==> src/rtl/input_serial_to_parallel.sv <==
// input_serial_to_parallel: LSB-first serial-to-parallel receiver with frame-sync alignment.
// Samples one bit per CLK and rebuilds WIDTH_OUTPUT-bit words, tracking back-to-back frames.
//
// Optional feature macro: INPUT_S2P_PARITY_EN
//   When defined, each frame carries a trailing even-parity bit (FRAME_LEN = WIDTH_OUTPUT+1)
//   and parity_err pulses alongside data_valid on a parity mismatch.
//   When undefined, FRAME_LEN = WIDTH_OUTPUT and parity_err is constant 0.
//
// Ports:
//   CLK          system clock, rising edge
//   RST          synchronous reset, active-high, highest priority
//   serial_in    serial data bit, sampled every rising edge
//   sync_in      high in the cycle serial_in carries bit 0 of a frame
//   data_out     last completed word (bit i = i-th received bit)
//   data_valid   one-cycle pulse when data_out updates
//   frame_err    one-cycle pulse when sync arrives mid-frame
//   parity_err   one-cycle pulse on parity mismatch (feature only)
//   frame_count  completed-frame counter, saturating at all-ones

module input_serial_to_parallel #(
   parameter int WIDTH_OUTPUT = 128,
   parameter int CNT_WIDTH    = 16
) (
   input  logic                    CLK,
   input  logic                    RST,
   input  logic                    serial_in,
   input  logic                    sync_in,
   output logic [WIDTH_OUTPUT-1:0] data_out,
   output logic                    data_valid,
   output logic                    frame_err,
   output logic                    parity_err,
   output logic [CNT_WIDTH-1:0]    frame_count
);

`ifdef INPUT_S2P_PARITY_EN
   localparam int FRAME_LEN = WIDTH_OUTPUT + 1;
`else
   localparam int FRAME_LEN = WIDTH_OUTPUT;
`endif

   localparam int            BW   = $clog2(FRAME_LEN);
   localparam logic [BW-1:0] LAST = BW'(FRAME_LEN - 1);

   typedef enum logic {
      HUNT,
      RUN
   } state_t;

   state_t                  state_q;
   logic [BW-1:0]           cnt_q;
   logic [WIDTH_OUTPUT-1:0] sreg_q;

`ifdef INPUT_S2P_PARITY_EN
   // running XOR of the data bits of the current frame
   logic par_q;
`endif

   logic [WIDTH_OUTPUT-1:0] bit_vec;
   logic [WIDTH_OUTPUT-1:0] word_nxt;
   logic                    in_run;
   logic                    begin_frame;
   logic                    misalign;
   logic                    frame_end;
   logic                    mid_bit;

   // Shifting a one-hot copy of the bit lands it at position cnt_q;
   // at the parity position (cnt_q >= WIDTH_OUTPUT) it shifts out to 0.
   assign bit_vec  = {{(WIDTH_OUTPUT-1){1'b0}}, serial_in};
   assign word_nxt = sreg_q | (bit_vec << cnt_q);

   assign in_run = (state_q == RUN);

   // Bit 0 of a frame: sync while hunting, or any bit at a frame boundary
   // (an aligned sync at cnt_q == 0 is not an error).
   assign begin_frame = (!in_run && sync_in) ||
                        (in_run && (cnt_q == '0));

   // Sync mid-frame: drop the partial word and restart at bit 0.
   assign misalign = in_run && sync_in && (cnt_q != '0);

   assign frame_end = in_run && !sync_in && (cnt_q == LAST);

   assign mid_bit = in_run && !sync_in &&
                    (cnt_q != '0) && (cnt_q != LAST);

   always_ff @(posedge CLK) begin
      if (RST) begin
         state_q     <= HUNT;
         cnt_q       <= '0;
         sreg_q      <= '0;
         data_out    <= '0;
         data_valid  <= 1'b0;
         frame_err   <= 1'b0;
         parity_err  <= 1'b0;
         frame_count <= '0;
`ifdef INPUT_S2P_PARITY_EN
         par_q       <= 1'b0;
`endif
      end else begin
         data_valid <= 1'b0;
         frame_err  <= 1'b0;
         parity_err <= 1'b0;

         unique case (1'b1)
            begin_frame: begin
               state_q <= RUN;
               sreg_q  <= bit_vec;
               cnt_q   <= BW'(1);
`ifdef INPUT_S2P_PARITY_EN
               par_q   <= serial_in;
`endif
            end

            misalign: begin
               frame_err <= 1'b1;
               sreg_q    <= bit_vec;
               cnt_q     <= BW'(1);
`ifdef INPUT_S2P_PARITY_EN
               par_q     <= serial_in;
`endif
            end

            frame_end: begin
`ifdef INPUT_S2P_PARITY_EN
               // current bit is the parity bit; it is checked, not stored
               data_out   <= sreg_q;
               parity_err <= par_q ^ serial_in;
`else
               data_out   <= word_nxt;
`endif
               data_valid <= 1'b1;
               cnt_q      <= '0;
               if (frame_count != '1) begin
                  frame_count <= frame_count + CNT_WIDTH'(1);
               end
            end

            mid_bit: begin
               sreg_q <= word_nxt;
               cnt_q  <= cnt_q + BW'(1);
`ifdef INPUT_S2P_PARITY_EN
               par_q  <= par_q ^ serial_in;
`endif
            end

            default: begin
               // hunting without sync: serial_in is ignored
            end
         endcase
      end
   end

endmodule
==> config.mk <==
export PLATFORM = asap7
export DESIGN_NAME = input_serial_to_parallel
export DESIGN_NICKNAME = d
export VERILOG_FILES = /design/src/rtl/input_serial_to_parallel.sv
export SDC_FILE = /design/constraint.sdc
export NUM_CORES = 1
export LEC_CHECK = 0
export BUFFER_PORTS_ARGS = -buffer_cell BUFx4_ASAP7_75t_R
export CAP_MARGIN = 20
export CORE_UTILIZATION = 55
export CORNER = BC
export DETAILED_ROUTE_END_ITERATION = 8
export GPL_ROUTABILITY_DRIVEN = 0
export PLACE_DENSITY_LB_ADDON = 0.3
export SLEW_MARGIN = 20
export SYNTH_ARGS = -nofsm -noshare
export SYNTH_HDL_FRONTEND = slang
export SYNTH_SLANG_ARGS = --single-unit
==> constraint.sdc <==
# times in ps, capacitances in fF
create_clock -name CLK -period 590 [get_ports CLK]
set_input_delay 118 -clock CLK [delete_from_list [all_inputs] [get_ports CLK]]
set_output_delay 118 -clock CLK [all_outputs]
set_load 0.5 [all_outputs]
==> asap7_excerpts/config.mk <==
# From asap7/config.mk (excerpt)
# The design's config.mk overrides what is set with ?=.
export DONT_USE_CELLS          = *x1p*_ASAP7* *xp*_ASAP7*
export DONT_USE_CELLS          += SDF* ICG*
export MIN_ROUTING_LAYER       ?= M2
export MIN_CLK_ROUTING_LAYER   ?= M4
export MAX_ROUTING_LAYER       ?= M7
==> asap7_excerpts/tech.lef <==
# From asap7/lef/asap7_tech_1x_201209.lef (excerpt)
LAYER M1
  TYPE ROUTING ;
  DIRECTION VERTICAL ;
  PITCH 0.036 ;
  WIDTH 0.018 ;
END M1
LAYER M2
  TYPE ROUTING ;
  DIRECTION HORIZONTAL ;
  WIDTH 0.018 ;
  PITCH 0.045 0.036 ;
END M2
LAYER M3
  TYPE ROUTING ;
  DIRECTION VERTICAL ;
  PITCH 0.036 ;
  WIDTH 0.018 ;
END M3
LAYER M4
  TYPE ROUTING ;
  DIRECTION HORIZONTAL ;
  PITCH 0.048 ;
  WIDTH 0.024 ;
END M4
LAYER M5
  TYPE ROUTING ;
  DIRECTION VERTICAL ;
  PITCH 0.048 ;
  WIDTH 0.024 ;
END M5
LAYER M6
  TYPE ROUTING ;
  DIRECTION HORIZONTAL ;
  PITCH 0.064 ;
  WIDTH 0.032 ;
END M6
LAYER M7
  TYPE ROUTING ;
  DIRECTION VERTICAL ;
  PITCH 0.064 ;
  WIDTH 0.032 ;
  TYPE ROUTING ;
  DIRECTION VERTICAL ;
END M7
# From asap7/lef/asap7sc7p5t_28_R_1x_220121a.lef (excerpt)
SITE asap7sc7p5t
  CLASS CORE ;
  SIZE 0.054 BY 0.270 ;
END asap7sc7p5t
==> asap7_excerpts/setRC.tcl <==
# From asap7/setRC.tcl (excerpt)
# kohm/um and fF/um, for estimates until the routed wires are extracted.
set_layer_rc -layer M2 -resistance 4.62311E-02 -capacitance 1.84542E-01
set_layer_rc -layer M3 -resistance 3.63251E-02 -capacitance 1.53955E-01
set_layer_rc -layer M4 -resistance 2.03083E-02 -capacitance 1.89434E-01
set_layer_rc -layer M5 -resistance 1.93005E-02 -capacitance 1.71593E-01
set_layer_rc -layer M6 -resistance 1.18619E-02 -capacitance 1.76146E-01
set_layer_rc -layer M7 -resistance 1.25311E-02 -capacitance 1.47030E-01
set_wire_rc -signal -resistance 3.23151E-02 -capacitance 1.73323E-01
set_wire_rc -clock -resistance 5.13971E-02 -capacitance 1.44549E-01
==> asap7_excerpts/cells.lib <==
/* An excerpt, not the whole library; the values are those that the flow read. Cells: for some kinds
   of gate, the type with the most instances after synthesis of run 1. Some cells of the worst setup
   path after synthesis of run 1 are included. Delay tables are given for some arcs of that path.
   Units and nominal conditions, the same in each file, are given once. Everything else is left out.
   */
/* asap7/lib/NLDM/asap7sc7p5t_AO_RVT_FF_nldm_211120.lib.gz */
library (asap7sc7p5t_AO_RVT_FF_nldm_211120) {
  delay_model : table_lookup;
  capacitive_load_unit (1,ff);
  leakage_power_unit : "1pW";
  time_unit : "1ps";
  voltage_unit : "1V";
  nom_temperature : 0;
  nom_voltage : 0.77;
  operating_conditions (PVT_0P77V_0C) {
    process : 1;
    temperature : 0;
    voltage : 0.77;
  }
  cell (AOI21x1_ASAP7_75t_R) {
    area : 0.11664;
    leakage_power () {
      value : 80.7926;
    }
    pin (Y) {
      direction : output;
      function : "(!A1 * !B) + (!A2 * !B)";
      max_capacitance : 23.04;
    }
    pin (A1) {
      direction : input;
      capacitance : 1.23979;
    }
    pin (A2) {
      direction : input;
      capacitance : 1.08977;
    }
    pin (B) {
      direction : input;
      capacitance : 1.24162;
    }
  }
}
/* asap7/lib/NLDM/asap7sc7p5t_INVBUF_RVT_FF_nldm_220122.lib.gz */
library (asap7sc7p5t_INVBUF_RVT_FF_nldm_211120) {
  lu_table_template (delay_template_7x7_x1) {
    variable_1 : input_net_transition;
    variable_2 : total_output_net_capacitance;
  }
  cell (BUFx2_ASAP7_75t_R) {
    area : 0.0729;
    pin (Y) {
      direction : output;
      function : "A";
      max_capacitance : 92.16;
      timing () {
        related_pin : "A";
        timing_sense : positive_unate;
        timing_type : combinational;
        cell_fall (delay_template_7x7_x1) {
          index_1 ("5, 10, 20, 40, 80, 160, 320");
          index_2 ("1.44, 2.88, 5.76, 11.52, 23.04, 46.08, 92.16");
          values ( \
            "13.3951, 15.6055, 19.421, 26.363, 39.8217, 66.6058, 120.096", \
            "15.033, 17.2451, 21.0313, 27.9712, 41.4448, 68.2199, 121.71", \
            "18.1586, 20.3794, 24.1683, 31.066, 44.5322, 71.325, 124.821", \
            "22.9131, 25.2633, 29.1814, 36.1697, 49.6531, 76.4239, 129.922", \
            "29.5341, 32.0679, 36.0939, 43.2757, 56.7233, 83.4518, 136.725", \
            "38.7051, 41.5085, 45.8997, 53.2235, 66.7106, 93.3994, 146.873", \
            "51.8613, 55.0698, 59.9474, 67.7138, 81.4166, 108.192, 161.789" \
          );
        }
      }
    }
    pin (A) {
      direction : input;
      capacitance : 0.577042;
    }
  }
  cell (INVx1_ASAP7_75t_R) {
    area : 0.04374;
    leakage_power () {
      value : 32.6162;
    }
    pin (Y) {
      direction : output;
      function : "!A";
      max_capacitance : 46.08;
    }
    pin (A) {
      direction : input;
      capacitance : 0.683716;
    }
  }
}
/* asap7/lib/NLDM/asap7sc7p5t_OA_RVT_FF_nldm_211120.lib.gz */
library (asap7sc7p5t_OA_RVT_FF_nldm_211120) {
  lu_table_template (delay_template_7x7_x1) {
    variable_1 : input_net_transition;
    variable_2 : total_output_net_capacitance;
  }
  cell (OA21x2_ASAP7_75t_R) {
    area : 0.10206;
    leakage_power () {
      value : 118.393;
    }
    pin (Y) {
      direction : output;
      function : "(A1 * B) + (A2 * B)";
      max_capacitance : 92.16;
      timing () {
        related_pin : "A2";
        timing_sense : positive_unate;
        timing_type : combinational;
        cell_fall (delay_template_7x7_x1) {
          index_1 ("5, 10, 20, 40, 80, 160, 320");
          index_2 ("1.44, 2.88, 5.76, 11.52, 23.04, 46.08, 92.16");
          values ( \
            "16.8908, 19.3758, 23.4994, 30.7403, 44.3639, 71.1847, 124.669", \
            "18.2879, 20.7219, 24.8418, 32.0861, 45.7278, 72.5619, 126.048", \
            "21.2878, 23.7336, 27.8441, 35.063, 48.6815, 75.5031, 128.989", \
            "25.9783, 28.526, 32.736, 40.0696, 53.6931, 80.4713, 133.941", \
            "32.7493, 35.4234, 39.6951, 47.078, 60.8561, 87.7316, 141.215", \
            "42.1868, 45.1017, 49.6483, 57.189, 70.8879, 97.8209, 151.503", \
            "55.9443, 59.1944, 64.178, 72.1613, 86.1501, 112.922, 166.247" \
          );
        }
      }
    }
    pin (A1) {
      direction : input;
      capacitance : 0.618357;
    }
    pin (A2) {
      direction : input;
      capacitance : 0.64849;
    }
    pin (B) {
      direction : input;
      capacitance : 0.636321;
    }
  }
}
/* asap7/lib/NLDM/asap7sc7p5t_SIMPLE_RVT_FF_nldm_211120.lib.gz */
library (asap7sc7p5t_SIMPLE_RVT_FF_nldm_250407) {
  lu_table_template (delay_template_7x7) {
    variable_1 : input_net_transition;
    variable_2 : total_output_net_capacitance;
  }
  cell (NOR2x2_ASAP7_75t_R) {
    area : 0.1458;
    pin (Y) {
      direction : output;
      function : "(!A * !B)";
      max_capacitance : 92.16;
      timing () {
        related_pin : "B";
        timing_sense : negative_unate;
        timing_type : combinational;
        cell_rise (delay_template_7x7) {
          index_1 ("5, 10, 20, 40, 80, 160, 320");
          index_2 ("1.44, 2.88, 5.76, 11.52, 23.04, 46.08, 92.16");
          values ( \
            "6.09016, 8.06951, 11.8775, 19.3542, 34.1921, 63.8194, 123.039", \
            "7.48035, 9.57951, 13.4041, 20.9057, 35.7729, 65.4195, 124.63", \
            "9.25752, 12.0381, 16.54, 24.08, 38.9748, 68.6449, 127.871", \
            "11.6423, 15.2468, 21.14, 30.3126, 45.4381, 75.0007, 134.34", \
            "14.76, 19.5049, 27.2185, 39.2934, 57.8292, 88.1072, 147.358", \
            "18.9692, 25.131, 35.1373, 51.0353, 75.4672, 112.901, 173.518", \
            "24.5708, 32.5985, 45.5831, 66.4232, 98.5469, 147.987, 223.113" \
          );
        }
      }
    }
    pin (A) {
      direction : input;
      capacitance : 2.10831;
    }
    pin (B) {
      direction : input;
      capacitance : 2.22658;
    }
  }
}
/* asap7/lib/NLDM/asap7sc7p5t_SEQ_RVT_FF_nldm_220123.lib */
library (asap7sc7p5t_SEQ_RVT_FF_nldm_220123) {
  cell (DFFHQNx1_ASAP7_75t_R) {
    area : 0.2916;
    leakage_power () {
      value : 150.698;
    }
    pin (QN) {
      direction : output;
      function : "IQN";
      max_capacitance : 46.08;
    }
    pin (CLK) {
      direction : input;
      capacitance : 0.52201;
    }
    pin (D) {
      direction : input;
      capacitance : 0.62135;
    }
    ff (IQN,IQNN) {
      clocked_on : "CLK";
      next_state : "!D";
    }
  }
}
* Word level (Yosys, flattened, before mapping)
Cells that the tools add are included.
** Storage, ports and cells
- Bits in registers :: 282
- Output and inout port bits :: 147
- Word-level logic and storage cells :: 35
- Input port bits :: 4
** Cells by class
- Shift operators :: 1
- Bitwise operators :: 1
- Muxes and demuxes :: 4
- Eq/ne operators :: 3
- Reduce and logical (&&, ||, !) cells :: 17
- Add/sub/neg operators :: 2
** Operator list (number)
- case mux 128 bit (2 select lines) :: 1
- bitwise OR 128 bit :: 1
- << shifter 1 x 7 -> 128 bit :: 1
- case mux 7 bit (3 select lines) :: 1
- adder 16 x 1 -> 16 bit (second input constant) :: 1
- inequality test 16 bit (second input constant) :: 1
- logical AND 1 bit :: 8
- adder 7 x 1 -> 7 bit (second input constant) :: 1
- == test 7 bit (second input constant) :: 1
- zero test 7 bit :: 1
- inequality test 7 bit (second input constant) :: 1
- nonzero test 7 bit :: 1
- nonzero test 3 bit :: 1
- zero test 1 bit :: 2
- two-way mux 1 bit :: 2
- AND reduction 2 bit :: 1
- nonzero test 2 bit :: 1
- OR reduction 2 bit :: 1
- logical OR 1 bit :: 1

* Longest topological paths before layout
Gate-level depths: netlist of run 1.
- Word-level depth :: 5
- Gate-level depth with buffers :: 9
- Depth with buffers taken out :: 5

* Worst setup path before layout of run 1
Ideal clock, no wire load.
- Path kind :: input port to flip-flop
- Start point :: input sync_in
- End point :: register sreg_q[117]
- Stages :: 6
- Path buffers :: 1
- Arrival time :: 250.5 ps
- Library setup time :: 15.1 ps
- Data required time :: 574.9 ps
- Slack :: 324.4 ps
- Path through :: INVx1 -> AND2x2 -> OR5x1 -> BUFx2 -> OA21x2 -> NOR2x2
** Between the ends
- Word-level cells in the longest chain between the ends :: 5
- Elaborated cells between the ends (all ways) :: 11
- Those cells by class :: mux: 1; reduce/logical: 10
** Ends and longest elaborated chain
- start, declared :: line 27 : input logic sync_in,
- zero test 1 bit :: line 83 : assign mid_bit = in_run && !sync_in &&
- logical AND 1 bit (2 in a row) :: line 83
- logical AND 1 bit :: line 84 : (cnt_q != '0) && (cnt_q != LAST);
- case mux 128 bit (2 select lines) or nonzero test 2 bit (tied branches)
- end signal, assigned :: line 107 : sreg_q <= bit_vec;
- end signal, assigned :: line 116 : sreg_q <= bit_vec;
- end signal, assigned :: line 139 : sreg_q <= word_nxt;
- end, declared :: line 51 : logic [WIDTH_OUTPUT-1:0] sreg_q;
Parallel ways exist; a longest one is shown, timed or not.
A chain may end at the register's enable or synchronous reset.

* Worst setup path in the final report of run 1
- Start point :: register cnt_q[0]
- End point :: register data_out[13]
** Between the ends
- Word-level cells in the longest chain between the ends :: 2
- Elaborated cells between the ends (all ways) :: 4
- Those cells by class :: eq/ne: 1; shift: 1; bitwise: 1; reduce/logical: 1
** Ends and longest elaborated chain
- start, declared :: line 50 : logic [BW-1:0] cnt_q;
- start signal, assigned :: line 140 : cnt_q <= cnt_q + BW'(1);
- == test 7 bit or << shifter 1 x 7 -> 128 bit (tied branches) :: line 81, 69
- logical AND 1 bit or bitwise OR 128 bit (tied branches) :: line 81, 69
- end signal, assigned :: line 129 : data_out <= word_nxt;
- end, declared :: line 28 : output logic [WIDTH_OUTPUT-1:0] data_out,
Parallel ways exist; a longest one is shown, timed or not.

* The excerpt's cells in the synthesized netlist of run 1
** Instances and area
- DFFHQNx1 :: number 282, area 82.231 um^2
- INVx1 :: number 163, area 7.130 um^2
- OA21x2 :: number 133, area 13.574 um^2
- AOI21x1 :: number 99, area 11.547 um^2
- NOR2x2 :: number 80, area 11.664 um^2
- BUFx2 :: number 53, area 3.864 um^2
- types not in the excerpt (23) :: number 348, area 34.686 um^2
- total :: number 1158, area 164.696 um^2

* Cell delays on the worst setup path before layout of run 1
Ideal clock, no wire load.
** Start of the path
- Path kind :: input port to flip-flop
- Input arrival :: 118.0 ps
** Arcs
- INVx1 :: pins A to Y, edge in and out rise to fall, slew at the input 0.0 ps, fanout 4, load 2.93 fF, arc delay 8.2 ps
- AND2x2 :: pins B to Y, edge in and out fall to fall, slew at the input 15.1 ps, fanout 10, load 6.30 fF, arc delay 23.9 ps
- OR5x1 :: pins E to Y, edge in and out fall to fall, slew at the input 19.3 ps, fanout 6, load 3.82 fF, arc delay 44.8 ps
- BUFx2 :: pins A to Y, edge in and out fall to fall, slew at the input 27.1 ps, fanout 10, load 6.48 fF, arc delay 26.8 ps
- OA21x2 :: pins A2 to Y, edge in and out fall to fall, slew at the input 19.4 ps, fanout 1, load 2.22 fF, arc delay 22.4 ps
- NOR2x2 :: pins B to Y, edge in and out fall to rise, slew at the input 10.5 ps, fanout 1, load 0.62 fF, arc delay 6.4 ps
** End of the path
- Arrival time :: 250.5 ps
- Data required time :: 574.9 ps
- Slack :: 324.4 ps

==> flow_summary.json, run 1 <==
{
  "status": "complete, no violations",
  "r2r_cells": 4,
  "cts_made_buffers": 30,
  "reg2reg_slack_ps": 256,
  "crit_path_top_delay_cell": "NOR3x2",
  "diodes": 0,
  "first_global_vias": 9382,
  "drt_iter0_drc": 218,
  "die-area_um2": 373,
  "utilization": 0.630,
  "ys_seq_elements": 282,
  "p_leak_nw": 119,
  "ant_nets": 0,
  "synth.avg_cell_area_um2": 0.142,
  "grt_pass1_wl_um": 4860,
  "grt_remaining_overflow": 0,
  "postPlaceCellArea_um2": 177,
  "worstPathCellList": "OR4x2 > NOR3x2 > BUFx6f > OA211x2",
  "hold_viol": 0,
  "drive_gt1_frac": 0.375,
  "synth_fa_ha_area_frac": 0,
  "die_h_um": 19.3,
  "post-cts-setup-buffers": 0,
  "drc": 0,
  "vias": 10200,
  "synth_comb_area_leader": "compound AO/OA/AOI/OAI gates",
  "top_level_ports": 151,
  "cts.path.max_buffers": 3,
  "synth_top_cell_by_area": "DFFHQNx1",
  "hold_depth": 1,
  "vias_per_cell": 7.18,
  "min_path_type": "register to register",
  "synth_cell_types": 29,
  "finalSetupViolCount": 0,
  "htree_levels": 1,
  "worstHoldEndpoint": "data_out[0]",
  "grt_max_degree": 103,
  "clkSlewWorstSetupHoldPaths_ps": 14,
  "rsz0062_at_grt": "false",
  "yosys.area_share.simple": 0.165,
  "worstPathRequired_ps": 653,
  "final_cell_area_um2": 185,
  "vdd_drop_max_uv": 2810,
  "min_period_ps": 334,
  "critPathArrivalTime_ps": 397,
  "ys_warn_count": 1,
  "fmax_ghz": 2.99,
  "wl_per_cell_um": 2.21,
  "path_buf_inv": 1,
  "fin_setup_tns_ps": 0,
  "syn_inst": 1158,
  "r2r_end": "data_out[13]",
  "clock_skew_ps": 6.68,
  "area_delta_synth_final_pct": 12.0,
  "critPathLaunchType": "register",
  "cts_resized": 0,
  "yosysSeqAreaShare": 0.499,
  "seqCellArea_um2": 82.2,
  "nets": 1275,
  "endpoint_kind": "register",
  "dp_hpwl_um": 1970,
  "synth_top_area_frac": 0.499,
  "crit_family": "simple AND/OR/NAND/NOR gates",
  "max_slew_margin": 0.295,
  "initial_core_util": 0.562,
  "worstReg2RegStart": "cnt_q[0]",
  "synthTopCellsByArea": "DFFHQNx1 (50%), OA21x2 (8.2%), NOR2x2 (7.1%)",
  "num_rows": 63,
  "synth_fp_nets": 1162,
  "core-area_um2": 293,
  "layout_commonest_cell": "DFFHQNx1",
  "grt_usage": 0.102,
  "slew_violations": 0,
  "clock_latency_ps": 76,
  "tightest_slew_ps": 226,
  "io_buffers": 149,
  "final.fill_count": 1497,
  "multi_input_area_um2": 68.1,
  "cts_root_buf": "BUFx4",
  "layout_common_cells": "DFFHQNx1 (282), INVx1 (163), BUFx4 (152)",
  "p_per_area_mw_per_mm2": 7010,
  "postCtsHoldBufs": 0,
  "min_period_over_period": 0.566,
  "max-cap-violations": 0,
  "yosys.area_share.xor_xnor": 0.00788,
  "netlist_area_um2": 165,
  "totalWireLength_um": 3130,
  "crit_fanout": 52,
  "cpPeakStageDelay_ps": 78,
  "cts_tree": "built",
  "synth_compound_area_frac": 0.240,
  "die_w_um": 19.3,
  "hp-start": "sreg_q[0]",
  "dr.pass1.iters": 4,
  "cts_sinks": 282,
  "criticalPathCategory": "register to register"
}
==> registers in the layout, summed over array words and instances, names as in the netlist <==
register     cells
frame_count     16
data_valid       1
data_out       128
frame_err        1
cnt_q            7
sreg_q         128
in_run           1
==> cells in the mapped netlist <==
cell and n:
AND5x1 1, NOR2x1 58, NAND2x1 51, NOR2x2 80
BUFx2 53, OR5x1 3, AND3x1 12, OR4x2 1
DFFHQNx1 282, OA21x2 133, AO21x1 98, OR3x1 13
AND2x2 12, BUFx12f 9, AND4x1 1, OR2x2 5
AOI211x1 3, INVx1 163, AOI21x1 99, OR4x1 12
BUFx6f 1, XNOR2x2 6, BUFx3 12, TIELOx1 1
OAI21x1 8, NOR3x1 2, XNOR2x1 1, OA211x2 37
XOR2x2 1
==> metal layers <==
metal | vias up | GRT usage | wire length [µm]
M1 | 3960 | - | -
M2 | 5528 | 0.247 | 1240
M3 | 564 | 0.200 | 1480
M4 | 109 | 0.0254 | 311
M5 | 0 | 0.0240 | 102
M6 | 0 | 0 | 0
M7 | - | 0 | 0
==> how the worst max path moves through the flow <==
| stage | start | to | cells after the start |
|---|---|---|---|
| 3_5_place_dp | RST | data_out[6] | 3 |
| 5_1_grt | cnt_q[0] | data_out[30] | 4 |
| 2_1_floorplan | sync_in | sreg_q[117] | 6 |
| 3_3_place_gp | RST | data_out[7] | 3 |
| 4_1_cts | RST | frame_count[5] | 3 |
| 6_report | cnt_q[0] | data_out[13] | 4 |
==> power breakdown <==
group / total [mW] / leakage, nW / switching (mW) / internal (mW)
logic: 0.0352 / 66.4 / 0.0282 / 0.00700
registers: 0.724 / 46.5 / 0.00157 / 0.722
clock network: 0.535 / 5.85 / 0.243 / 0.292
total: 1.29 / 119 / 0.273 / 1.02
==> metrics by stage <==
stage	setup slack, ps	std cells	hold slack (ps)	power (mW)
2_1_floorplan	324	1158	35.1	0.787
3_3_place_gp	174	1363	35.6	0.781
3_5_place_dp	170	1363	36.0	0.781
4_1_cts	258	1414	32.6	1.30
5_1_grt	259	1416	34.3	1.32
6_report	256	1416	32.6	1.29
==> kinds of logic after synthesis <==
kind of cell / after synthesis
AOI/OAI and AO/OA: 378
xor gates and xnor gates: 8
buffers and inverters: 238
DFF: 282
other: 1
and+or+nand+nor: 251
==> worst reg2reg max path: cells and delay by family, from the launching register on <==
family,cells,stage delay [ps]
and+or+nand+nor,2,130
AOI/OAI and AO/OA,1,79
buffers and inverters,1,57
DFF,1,57
==> cell type report <==
type,instances,share of cell area
clock buffer,51,0.0386
inverter,163,0.0386
multi-input combinational,637,0.369
sequential,282,0.446
tap,126,0.0199
tie,1,0.000237
timing repair buffer,156,0.0879
Note: power is estimated with default switching activity, not from simulation.
==> run 2: changes to the inputs <==
CORE_UTILIZATION = 53   (was 55)
clock period = 300 ps   (was 590 ps; I/O delays follow)
==> run 2 against run 1 <==
Net effect: first-iteration DRC count down 16%; die area up 3.4%; worst hold slack worse by 26 ps; largest cell class unchanged.
==> flow_summary.json, run 2 (synthesized netlist as in run 1, its figures left out) <==
{
  "status": "complete, no violations",
  "clkSlewWorstSetupHoldPaths_ps": 13,
  "hold-worst-slack_ps": 6.40,
  "min_path_type": "input pin to register",
  "hold_viol": 0,
  "die_h_um": 19.6,
  "max_slew_margin": 0.495,
  "core-area_um2": 303,
  "internal_power_mw": 2.10,
  "grt_max_degree": 67,
  "htree_levels": 1,
  "cts_tree": "built",
  "io_buffers": 149,
  "top_level_ports": 151,
  "drc": 0,
  "power_frac_clock": 0.437,
  "fmax_ghz": 3.96,
  "dr.pass1.iters": 3,
  "fin_setup_tns_ps": 0,
  "vdd_drop_max_uv": 4710,
  "worstPathRequired_ps": 360,
  "layout_common_cells": "DFFHQNx1 (282), INVx1 (163), BUFx4 (152)",
  "cts_root_buf": "BUFx4",
  "grt_pass1_wl_um": 4980,
  "crit_fanout": 40,
  "min_period_over_period": 0.842,
  "dp_hpwl_um": 2130,
  "layout_commonest_cell": "DFFHQNx1",
  "die_w_um": 19.6,
  "dr_wl_m4_um": 285,
  "crit_start": "cnt_q[0]",
  "die-area_um2": 385,
  "worstReg2RegStart": "cnt_q[0]",
  "grt_remaining_overflow": 0,
  "dr_wl_m3_um": 1530,
  "cts_resized": 0,
  "p_leak_nw": 122,
  "grt_usage": 0.0994,
  "clock_skew_ps": 6.18,
  "post-cts-setup-buffers": 0,
  "worstPathCellList": "OR4x2 > OR3x2 > BUFx3 > AO21x1 > AOI21x1",
  "combinationalPowerShare": 0.029,
  "initial_core_util": 0.543,
  "endpoint_kind": "register",
  "p_per_area_mw_per_mm2": 14200,
  "totalWireLength_um": 3190,
  "tightest_slew_ps": 161,
  "routed.top_layer": "M5",
  "postCtsHoldBufs": 0,
  "switchingPower_mw": 0.566,
  "slew_violations": 0,
  "first_global_vias": 9401,
  "wl_per_cell_um": 2.21,
  "cpPeakStageDelay_ps": 58,
  "max-cap-violations": 0,
  "vias": 10100,
  "rsz0062_at_grt": "false",
  "cts_made_buffers": 31,
  "num_rows": 64,
  "clock_latency_ps": 77,
  "largest_registers": "data_out x128, sreg_q x128, frame_count x16",
  "hp-start": "sync_in",
  "criticalPathCategory": "register to register",
  "m2Wirelength_um": 1270,
  "crit_path_top_delay_cell": "DFFHQNx1",
  "min_period_ps": 253,
  "area_delta_synth_final_pct": 13.8,
  "cts.path.max_buffers": 3,
  "ant_nets": 0,
  "diodes": 0,
  "finalSetupViolCount": 0,
  "critPathArrivalTime_ps": 313,
  "vias_per_cell": 6.99,
  "drive_gt1_frac": 0.387,
  "pwr-share-seq": 0.534,
  "p_sw_frac": 0.213,
  "cts_sinks": 282,
  "nets": 1294,
  "drt_iter0_drc": 183,
  "critPathLaunchType": "register",
  "utilization": 0.618
}
run 2: per-layer routing:
layer,vias to the layer above,track usage
M1,4002,-
M2,5449,0.241
M3,519,0.197
M4,115,0.0247
M5,0,0.0217
M6,0,0
M7,-,0
run 2: power groups by stage:
stage               Combinational [mW]  Clock [mW]  Sequential [mW]
detailed placement              0.0756           0             1.47
CTS                             0.0759        1.17             1.42
finish                          0.0759        1.16             1.42
global route                    0.0782        1.22             1.42
floorplan                       0.0797           0             1.47
global placement                0.0755           0             1.47
run 2: path summary, 6_finish.rpt:
path | slack, ps | depth (start not counted) | to
setup / recovery | 47 | 5 | data_out[107]
hold reg to reg | 33 | 1 | data_out[65]
hold / removal | 6 | 2 | cnt_q[0]
setup reg to reg | 47 | 5 | data_out[107]
run 2: final cells by class:
class	count	area, µm²
fill	1511	116
sequential	282	82.2
multi-input combinational	637	68.1
timing repair buffer	174	18.0
clock buffer	53	7.89
inverter	163	7.13
tap	128	3.73
clock inverter	4	0.321
tie	1	0.0437
run 2: metrics by stage:
stage / cells / area (µm²) / worst slack, ps / power [mW]
final: 1442 / 187 / 47.4 / 2.66
after global routing: 1442 / 187 / 42.3 / 2.72
after CTS: 1442 / 187 / 53.6 / 2.67
after detailed placement: 1385 / 179 / 60.5 / 1.54
after global placement: 1385 / 179 / 62.8 / 1.54
after floorplan: 1158 / 165 / 85.9 / 1.55
run 2: critical path: cells and delay by family (launching register included):
kind	cells	cell delay [ps]
AND/OR/NAND/NOR	2	86
flip-flops	1	58
AO/OA/AOI/OAI	2	38
buffers and inverters	1	38
